File: src/rtl/mul_div_unit.sv
// Iterative RV32M multiply/divide unit for the execute stage.
// Handles MUL/MULH/MULHSU/MULHU/DIV/DIVU/REM/REMU one bit per cycle on operand
// magnitudes; the result sign is applied once, when the final step completes.
// Ports:
//   clk, reset   clock and synchronous active-high reset
//   MD_Start     request, accepted in IDLE when MD_Kill is low
//   MD_OP        RV32M funct3 of the operation
//   MD_In_A/B    operands (rs1/rs2), sampled only on acceptance
//   MD_Kill      flush: abandon the operation in flight
//   MD_Busy      high while state != IDLE
//   MD_Done      one-cycle completion pulse
//   MD_Out       result register, held until the next completion or reset
module mul_div_unit #(
  parameter int unsigned DWIDTH = 32
) (
  input  logic              clk,
  input  logic              reset,
  input  logic              MD_Start,
  input  logic [2:0]        MD_OP,
  input  logic [DWIDTH-1:0] MD_In_A,
  input  logic [DWIDTH-1:0] MD_In_B,
  input  logic              MD_Kill,
  output logic              MD_Busy,
  output logic              MD_Done,
  output logic [DWIDTH-1:0] MD_Out
);

  localparam int unsigned       CntW    = $clog2(DWIDTH);
  localparam logic [CntW-1:0]   LastCnt = CntW'(DWIDTH - 1);
  localparam logic [DWIDTH-1:0] MinNeg  = {1'b1, {(DWIDTH-1){1'b0}}};

  typedef enum logic [1:0] {StIdle, StCalc, StDone} state_e;

  state_e            state_q;
  logic [2:0]        op_q;
  logic [DWIDTH-1:0] hi_q;      // mul: product high half; div: partial remainder
  logic [DWIDTH-1:0] lo_q;      // mul: multiplier / product low half; div: dividend / quotient
  logic [DWIDTH-1:0] b_q;       // |B|: multiplicand or divisor
  logic              neg_q;     // product / quotient sign
  logic              rem_neg_q; // remainder takes the dividend's sign
  logic [CntW-1:0]   cnt_q;
  logic              done_q;
  logic [DWIDTH-1:0] out_q;

  // Operand decode for the incoming request.
  logic              a_signed, b_signed, a_neg, b_neg;
  logic [DWIDTH-1:0] a_mag, b_mag;
  logic              div_zero, div_ovf;
  logic [DWIDTH-1:0] special_res;

  always_comb begin
    a_signed = (MD_OP != 3'b011) && (MD_OP != 3'b101) && (MD_OP != 3'b111);
    b_signed = a_signed && (MD_OP != 3'b010);
    a_neg    = a_signed && MD_In_A[DWIDTH-1];
    b_neg    = b_signed && MD_In_B[DWIDTH-1];
    a_mag    = a_neg ? -MD_In_A : MD_In_A;
    b_mag    = b_neg ? -MD_In_B : MD_In_B;
    div_zero = MD_OP[2] && (MD_In_B == '0);
    // Only signed DIV/REM can overflow.
    div_ovf  = MD_OP[2] && !MD_OP[0] && (MD_In_A == MinNeg) && (MD_In_B == '1);
    special_res = '0;
    if (div_zero) begin
      special_res = MD_OP[1] ? MD_In_A : '1;
    end else if (div_ovf) begin
      special_res = MD_OP[1] ? '0 : MinNeg;
    end
  end

  // One iteration of the datapath plus the sign-corrected result of that step.
  logic [DWIDTH:0]     sum, trial;
  logic [DWIDTH-1:0]   hi_step, lo_step;
  logic [2*DWIDTH-1:0] prod_fin;
  logic [DWIDTH-1:0]   quo_fin, rem_fin, calc_res;

  always_comb begin
    sum   = {1'b0, hi_q} + (lo_q[0] ? {1'b0, b_q} : {(DWIDTH+1){1'b0}});
    // Shifted-in remainder needs DWIDTH+1 bits; the top bit doubles as the borrow.
    trial = {hi_q, lo_q[DWIDTH-1]} - {1'b0, b_q};
    if (op_q[2]) begin
      if (!trial[DWIDTH]) begin
        hi_step = trial[DWIDTH-1:0];
        lo_step = {lo_q[DWIDTH-2:0], 1'b1};
      end else begin
        hi_step = {hi_q[DWIDTH-2:0], lo_q[DWIDTH-1]};
        lo_step = {lo_q[DWIDTH-2:0], 1'b0};
      end
    end else begin
      hi_step = sum[DWIDTH:1];
      lo_step = {sum[0], lo_q[DWIDTH-1:1]};
    end
    prod_fin = neg_q ? -{hi_step, lo_step} : {hi_step, lo_step};
    quo_fin  = neg_q ? -lo_step : lo_step;
    rem_fin  = rem_neg_q ? -hi_step : hi_step;
    if (op_q[2]) begin
      calc_res = op_q[1] ? rem_fin : quo_fin;
    end else if (op_q[1:0] == 2'b00) begin
      calc_res = prod_fin[DWIDTH-1:0];
    end else begin
      calc_res = prod_fin[2*DWIDTH-1:DWIDTH];
    end
  end

  always_ff @(posedge clk) begin
    if (reset) begin
      state_q   <= StIdle;
      op_q      <= '0;
      hi_q      <= '0;
      lo_q      <= '0;
      b_q       <= '0;
      neg_q     <= 1'b0;
      rem_neg_q <= 1'b0;
      cnt_q     <= '0;
      done_q    <= 1'b0;
      out_q     <= '0;
    end else begin
      // The pulse follows the DONE cycle, so a kill seen in DONE cannot cancel it.
      done_q <= (state_q == StDone);
      unique case (state_q)
        StIdle: begin
          if (MD_Start && !MD_Kill) begin
            op_q      <= MD_OP;
            hi_q      <= '0;
            lo_q      <= a_mag;
            b_q       <= b_mag;
            neg_q     <= a_neg ^ b_neg;
            rem_neg_q <= a_neg;
            cnt_q     <= '0;
            if (div_zero || div_ovf) begin
              out_q   <= special_res;
              state_q <= StDone;
            end else begin
              state_q <= StCalc;
            end
          end
        end
        StCalc: begin
          if (MD_Kill) begin
            state_q <= StIdle;
          end else begin
            hi_q  <= hi_step;
            lo_q  <= lo_step;
            cnt_q <= cnt_q + CntW'(1);
            if (cnt_q == LastCnt) begin
              out_q   <= calc_res;
              state_q <= StDone;
            end
          end
        end
        StDone: begin
          state_q <= StIdle;
        end
        default: begin
          state_q <= StIdle;
        end
      endcase
    end
  end

  assign MD_Busy = (state_q != StIdle);
  assign MD_Done = done_q;
  assign MD_Out  = out_q;

endmodule

File: config.mk
export PLATFORM = asap7
export DESIGN_NAME = mul_div_unit
export DESIGN_NICKNAME = d
export VERILOG_FILES = /design/src/rtl/mul_div_unit.sv
export SDC_FILE = /design/constraint.sdc
export NUM_CORES = 1
export LEC_CHECK = 0
export BUFFER_PORTS_ARGS = -buffer_cell BUFx4_ASAP7_75t_R
export CAP_MARGIN = 20
export CORE_MARGIN = 1.5
export CORE_UTILIZATION = 35
export CORNER = BC
export CTS_BUF_LIST = BUFx16f_ASAP7_75t_R
export CTS_CLUSTER_SIZE = 12
export DETAILED_ROUTE_END_ITERATION = 8
export MAX_ROUTING_LAYER = M5
export SETUP_SLACK_MARGIN = 10.0
export SYNTH_ARGS = -nofsm -noshare
export SYNTH_HDL_FRONTEND = slang
export SYNTH_SLANG_ARGS = --single-unit
File: constraint.sdc
# times in ps, capacitances in fF
create_clock -name clk -period 617 [get_ports clk]
set_clock_uncertainty 20 [all_clocks]
set_input_delay 123.4 -clock clk [delete_from_list [all_inputs] [get_ports clk]]
set_output_delay 123.4 -clock clk [all_outputs]
set_load 5 [all_outputs]
==> results of run 1 <==
-- worst max-delay path, stage by stage (launching register included) --
cell and delay (ps):
DFFHQNx1 73, INVx2 22, OA211x2 30, OA211x2 27, OAI21x1 16, AND4x2 38, OA21x2 30, BUFx3 28
AND3x1 22, OR5x1 35, AND5x2 46, AND2x4 25, AND4x1 29, AND4x1 29, NOR3x1 14, OR4x1 34
AOI211x1 12
-- cells in the final DEF, fill, tap and decap left out, drive strengths merged, types with 33 or more instances in the layout --
master / instances
AO32: 33
OR2: 54
BUF: 196
AO21: 231
INV: 141
OA211: 109
DFFHQN: 141
OR3: 83
XOR2: 65
AOI21: 38
NAND2: 151
AND4: 75
OA21: 167
NOR2: 132
AND2: 235
OAI21: 50
AND3: 133
XNOR2: 192
-- registers in the layout, indices dropped and copies added, names as in the netlist --
register,count
rem_neg_q,1
op_q,3
neg_q,1
hi_q,32
cnt_q,5
MD_Out,32
state_q,2
b_q,32
MD_Done,1
lo_q,32
-- layer usage --
layer / wire (µm) / GRT usage
M2: 3580 / 0.253
M7: 0 / -
M4: 987 / 0.0291
M3: 4070 / 0.196
M6: 0 / -
M5: 138 / 0.0154
-- layout make-up --
class | instances | area [µm²]
Timing Repair Buffer | 176 | 17.4
Multi-Input combinational cell | 2043 | 228
Clock buffer | 20 | 6.42
Fill cell | 4027 | 518
Inverter | 130 | 5.80
Sequential cell | 141 | 41.2
Clock inverter | 11 | 0.758
Tap cell | 266 | 7.76
-- cell families (layout without fill, tap and decap cells) --
logic type | count (synthesis) | count (layout)
adders and majority gates | 33 | 33
buffers and inverters | 339 | 337
and+or+nand+nor | 950 | 950
DFF | 141 | 141
AOI/OAI and AO/OA | 803 | 803
xor gates and xnor gates | 257 | 257
-- cell usage after synthesis (all sizes together), types with 24 or more instances --
master	n	share of area
AND2	235	0.071
AND3	133	0.040
AND4	75	0.027
AO21	231	0.069
AO221	32	0.016
AO32	33	0.013
AOI21	38	0.015
BUF	209	0.058
DFFHQN	141	0.14
INV	130	0.020
MAJ	31	0.014
NAND2	151	0.045
NOR2	132	0.040
OA21	167	0.058
OA211	109	0.044
OAI21	50	0.020
OAI22	32	0.016
OR2	54	0.016
OR3	83	0.025
OR4	24	0.0084
XNOR2	192	0.11
XOR2	65	0.036
-- power groups by stage --
stage               logic (mW)  clock network [mW]  registers [mW]
global placement         0.715                   0           0.407
CTS                      0.722               0.483           0.397
detailed placement       0.720                   0           0.406
global route             0.751               0.496           0.398
finish                   0.731               0.481           0.397
floorplan                0.637                   0           0.388
-- worst min-delay path by stage --
| stage | end | slack, ps | startpoint | depth (start not counted) |
|---|---|---|---|---|
| floorplan | MD_Out[11] | 21 | MD_Out[11] | 1 |
| global placement | MD_Out[15] | 22 | MD_Out[15] | 1 |
| detailed placement | MD_Out[26] | 23 | MD_Out[26] | 1 |
| CTS | MD_Out[26] | 23 | MD_Out[26] | 1 |
| global route | MD_Out[26] | 25 | MD_Out[26] | 1 |
| finish | MD_Out[26] | 23 | MD_Out[26] | 1 |
-- per-stage QoR --
| step | power, mW | cell area, µm² | setup slack [ps] | hold slack (ps) |
|---|---|---|---|---|
| floorplan | 1.03 | 292 | 20.8 | 20.7 |
| global placement | 1.12 | 300 | 25.7 | 22.4 |
| detailed placement | 1.13 | 300 | 20.3 | 23.0 |
| CTS | 1.60 | 307 | 58.8 | 23.2 |
| global route | 1.65 | 307 | 40.5 | 24.8 |
| finish | 1.61 | 307 | 51.5 | 23.3 |
==> summary.md, run 1 <==
| Metric | Value |
|---|---|
| Failing checks | `max-slew violations` |
| TritonCTS clock tree | `done` |
| Cells after DPL | `2756` |
| Area Overhead vs Synth | `5.38%` |
| Core ar. | `825 µm²` |
| Vias in the first global route | `21200` |
| Max FO, Critical Path | `17` |
| DR iter-0 viols | `743` |
| FF-to-FF End | `MD_Out[30]` |
| Maximum buffer depth of the clock tree | `2` |
| Nature of the critical path startpoint | `flip-flop` |
| DR vias | `24600` |
| Syn nets | `2596` |
| Final worst-path cycle share | `0.917` |
| Layout cell share with drive strength beyond 1 | `0.447` |
| XOR/XNOR Fraction of Synth Area | `0.142` |
| Async SR Flop Fraction | `0` |
| FF-to-FF Start | `hi_q[24]` |
| Pwr dens | `5240 mW/mm²` |
| Status | `complete, but fails checks` |
| Top FF cell, synth | `DFFHQNx1` |
| Compound-cell area share of the yosys netlist | `0.322` |
| Height of the chip | `31.9 µm` |
| CP endpoint | `MD_Out[30]` |
| # setup viols final | `0` |
| Cell Int Power | `1.03 mW` |
| Final setup TNS | `0 ps` |
| Reg power frac | `0.247` |
| P_sw | `0.578 mW` |
| R2R depth | `16` |
| CP endpoint kind | `flip-flop` |
| Antenna Cells | `0` |
| Achievable Freq | `1770 MHz` |
| Post-CTS sizing | `0` |
| Yosys warnings | `1` |
| Dpl hpwl | `6910 µm` |
| Final hold vios | `0` |
| Critical path class | `flip-flop to flip-flop` |
| Port bufs | `104` |
| Reg2Reg Setup Slack | `51 ps` |
| Total CTS buffers | `17` |
| Adder-Cell Fraction of Synth Area | `0.0153` |
| Remaining antenna violation count after routing | `0` |
| Clk network pwr share | `0.299` |
| Leakage | `227 nW` |
| I/O pin count | `105` |
| Hold/Removal Path Class | `flip-flop to flip-flop` |
| Fin util | `0.372` |
| Drt pass-1 iters | `6` |
| Via/cell ratio | `8.82` |
| Max-Cap Viols | `0` |
| # DRC | `0` |
| Largest family of logic cells by synthesized area | `compound AO/OA/AOI/OAI gates` |
| Max-slew headroom | `-0.0193` |
| Die area | `0.00102 mm²` |
| Comb power frac | `0.454` |
| VDD IR max | `3.16 mV` |
| Clock slew at reported path FFs | `10 ps` |
| Sw frac | `0.359` |
| Critical Path AT | `583 ps` |
| Count of final max-slew check failures | `6` |
| Worst-margin pin slew | `326 ps` |
| Site Rows | `106` |
| Root buf cell | `BUFx16f` |
| Hold-fix buffers at CTS | `0` |
| Clk Latency, worst-skew pair | `55 ps` |
| Post-CTS Setup Bufs | `0` |
| Pin count of the biggest net entering global routing | `59` |
| FF+latch count, synth | `141` |
| Finished Layout Cells | `2787` |
| Post-synthesis simple-gate area fraction | `0.302` |
| GP Congestion | `0.715` |
| Req. time, crit path | `634 ps` |
| Routed wire length | `8780 µm` |
| Die Span X | `31.9 µm` |
| Sequential area share after synthesis | `0.141` |
| Initial Util | `0.353` |
| Syn Area/Cell | `0.116 µm²` |
| RSZ-0062 raised after global routing | `no` |
| H-tree levels | `4` |
| Fin nets | `2582` |
| Netlist cell types | `54` |
| TritonCTS Sinks | `141` |
| Minimum clock period | `566 ps` |
| First-pass GRT wire length | `12800 µm` |
| Synthesized netlist cell count | `2523` |
| Final global-route overflow total | `0` |
| Overall global routing resource usage | `0.132` |
| Drt wl/cell | `3.15 µm` |
| CP startpoint | `hi_q[24]` |
| Synthesized area | `292 µm²` |
(Power assumes the default switching activity.)
==> inputs of run 2 (changes only) <==
--- a/config.mk
+++ b/config.mk
@@ -6,7 +6,7 @@
 export NUM_CORES = 1
 export LEC_CHECK = 0
 export BUFFER_PORTS_ARGS = -buffer_cell BUFx4_ASAP7_75t_R
-export CAP_MARGIN = 20
+export CORE_ASPECT_RATIO = 1.2
 export CORE_MARGIN = 1.5
 export CORE_UTILIZATION = 35
 export CORNER = BC
==> run 2 against run 1 <==
Compared with the run above:
- the flow now finishes without violations
- sequential share of layout area about the same
- combinational power hardly changed
- first-iteration DRC count fell by 12%
- largest power group unchanged
==> summary.md, run 2 (synthesis results as in run 1) <==
| Metric | Value |
|---|---|
| Leakage | `226 nW` |
| Worst-margin pin slew | `274 ps` |
| Cells after DPL | `2771` |
| M3 Wirelength | `4330 µm` |
| # DRC | `0` |
| Drt pass-1 iters | `4` |
| Pwr dens | `5280 mW/mm²` |
| Count of final max-slew check failures | `0` |
| Max FO, Critical Path | `20` |
| Core ar. | `824 µm²` |
| Multi-input logic area | `228 µm²` |
| Reg power frac | `0.244` |
| Drt wl/cell | `3.07 µm` |
| Final global-route overflow total | `0` |
| Port bufs | `104` |
| Pin count of the biggest net entering global routing | `89` |
| TritonCTS Sinks | `141` |
| Remaining antenna violation count after routing | `0` |
| RSZ-0062 raised after global routing | `no` |
| Area Overhead vs Synth | `5.77%` |
| Sw frac | `0.374` |
| Nature of the critical path startpoint | `flip-flop` |
| Clk network pwr share | `0.308` |
| I/O pin count | `105` |
| Fillers | `4043` |
| P_sw | `0.609 mW` |
| Initial Util | `0.354` |
| VDD IR max | `3.66 mV` |
| Height of the chip | `34.6 µm` |
| Die Span X | `29.4 µm` |
| GP Congestion | `0.695` |
| Clock slew at reported path FFs | `11 ps` |
| Critical Path AT | `588 ps` |
| TritonCTS clock tree | `done` |
| Finished Layout Cells | `2803` |
| Antenna Cells | `0` |
| DR vias | `24500` |
| CP startpoint | `hi_q[3]` |
| Overall global routing resource usage | `0.128` |
| DR iter-0 viols | `652` |
| Hold/Removal Path Class | `flip-flop to flip-flop` |
| Clk Latency, worst-skew pair | `65 ps` |
| Sequential cell area | `41.2 µm²` |
| Wl on M2 | `3450 µm` |
| Die area | `0.00102 mm²` |
| H-tree levels | `4` |
| Fin util | `0.375` |
| Critical path class | `flip-flop to flip-flop` |
| Post-CTS Setup Bufs | `0` |
| Final worst slack | `54.1 ps` |
| Max-slew headroom | `0.144` |
| Routed wire length | `8600 µm` |
| HP Start | `MD_Out[22]` |
| Site Rows | `116` |
| Post-CTS sizing | `0` |
| Dpl hpwl | `6750 µm` |
| Maximum buffer depth of the clock tree | `2` |
| CP endpoint kind | `flip-flop` |
| Root buf cell | `BUFx16f` |
| DP Area | `300 µm²` |
| Place WS | `24.4 ps` |
| Final setup TNS | `0 ps` |
| WL M4 | `716 µm` |
| Req. time, crit path | `642 ps` |
| Final hold vios | `0` |
| FF-to-FF Start | `hi_q[3]` |
| Minimum clock period | `563 ps` |
| Layout cell share with drive strength beyond 1 | `0.447` |
| Fin Hold WS | `22.7 ps` |
| Total CTS buffers | `17` |
| Cell Int Power | `1.02 mW` |
| Max-Cap Viols | `0` |
| Hold-fix buffers at CTS | `0` |
| First-pass GRT wire length | `12600 µm` |
| Most common cell after layout, fill and taps aside | `AND2x2` |
| Commonest cells after routing, fill and taps aside | `234 x AND2x2, 230 x AO21x1, 185 x XNOR2x2` |
| Final worst-path cycle share | `0.912` |
| Achievable Freq | `1780 MHz` |
| # setup viols final | `0` |
| Comb power frac | `0.447` |
| Status | `completed` |
| Post-route cell area | `308 µm²` |
| Via/cell ratio | `8.75` |
| Vias in the first global route | `21200` |
| Fin nets | `2572` |
| Total power consumption of the routed design | `1.63 mW` |
run 2: cell types whose count changed in the layout (fill, tap and decap cells not counted), sizes merged:
cell	before	now
BUF	196	184
CKINVDC	0	6
INV	141	138
run 2: metal layers:
metal	share of wire	up-vias	track usage
M1	-	8968	-
M2	0.40	14000	0.235
M3	0.50	1486	0.206
M4	0.083	90	0.0178
M5	0.012	0	0.0144
M6	0	0	-
M7	0	-	-
run 2: worst max-delay path, cell delays in order (launching register included):
cell and delay, ps:
DFFHQNx1 68, XNOR2x1 34, OA211x2 35, OA21x2 18
OA21x2 24, AOI211x1 20, OA21x2 30, BUFx3 28
AND3x1 22, OR5x1 39, AND5x2 44, AND2x4 26
AND4x2 37, AO21x1 18, XNOR2x2 25, AO221x1 26
AOI221x1 12
run 2: power by group through the flow:
stage	Combinational, mW	Sequential [mW]	Clock, mW
2_1_floorplan	0.637	0.388	0
3_3_place_gp	0.714	0.408	0
3_5_place_dp	0.717	0.408	0
4_1_cts	0.719	0.399	0.501
5_1_grt	0.748	0.400	0.521
6_report	0.729	0.398	0.502
run 2: path summary, 6_finish.rpt:
| kind | to | slack, ps | cells past startpoint |
|---|---|---|---|
| max | MD_Out[22] | 54 | 16 |
| min | MD_Out[22] | 23 | 1 |
| max reg2reg | MD_Out[22] | 54 | 16 |
| min reg2reg | MD_Out[22] | 23 | 1 |
run 2: layout make-up:
type                    instances  area share
inverters                     130      0.0188
clock buffers                  18      0.0187
well taps                     291      0.0275
flip-flops and latches        141       0.133
multi-input cells            2043       0.739
repair buffers                166      0.0529
clock inverters                14     0.00926
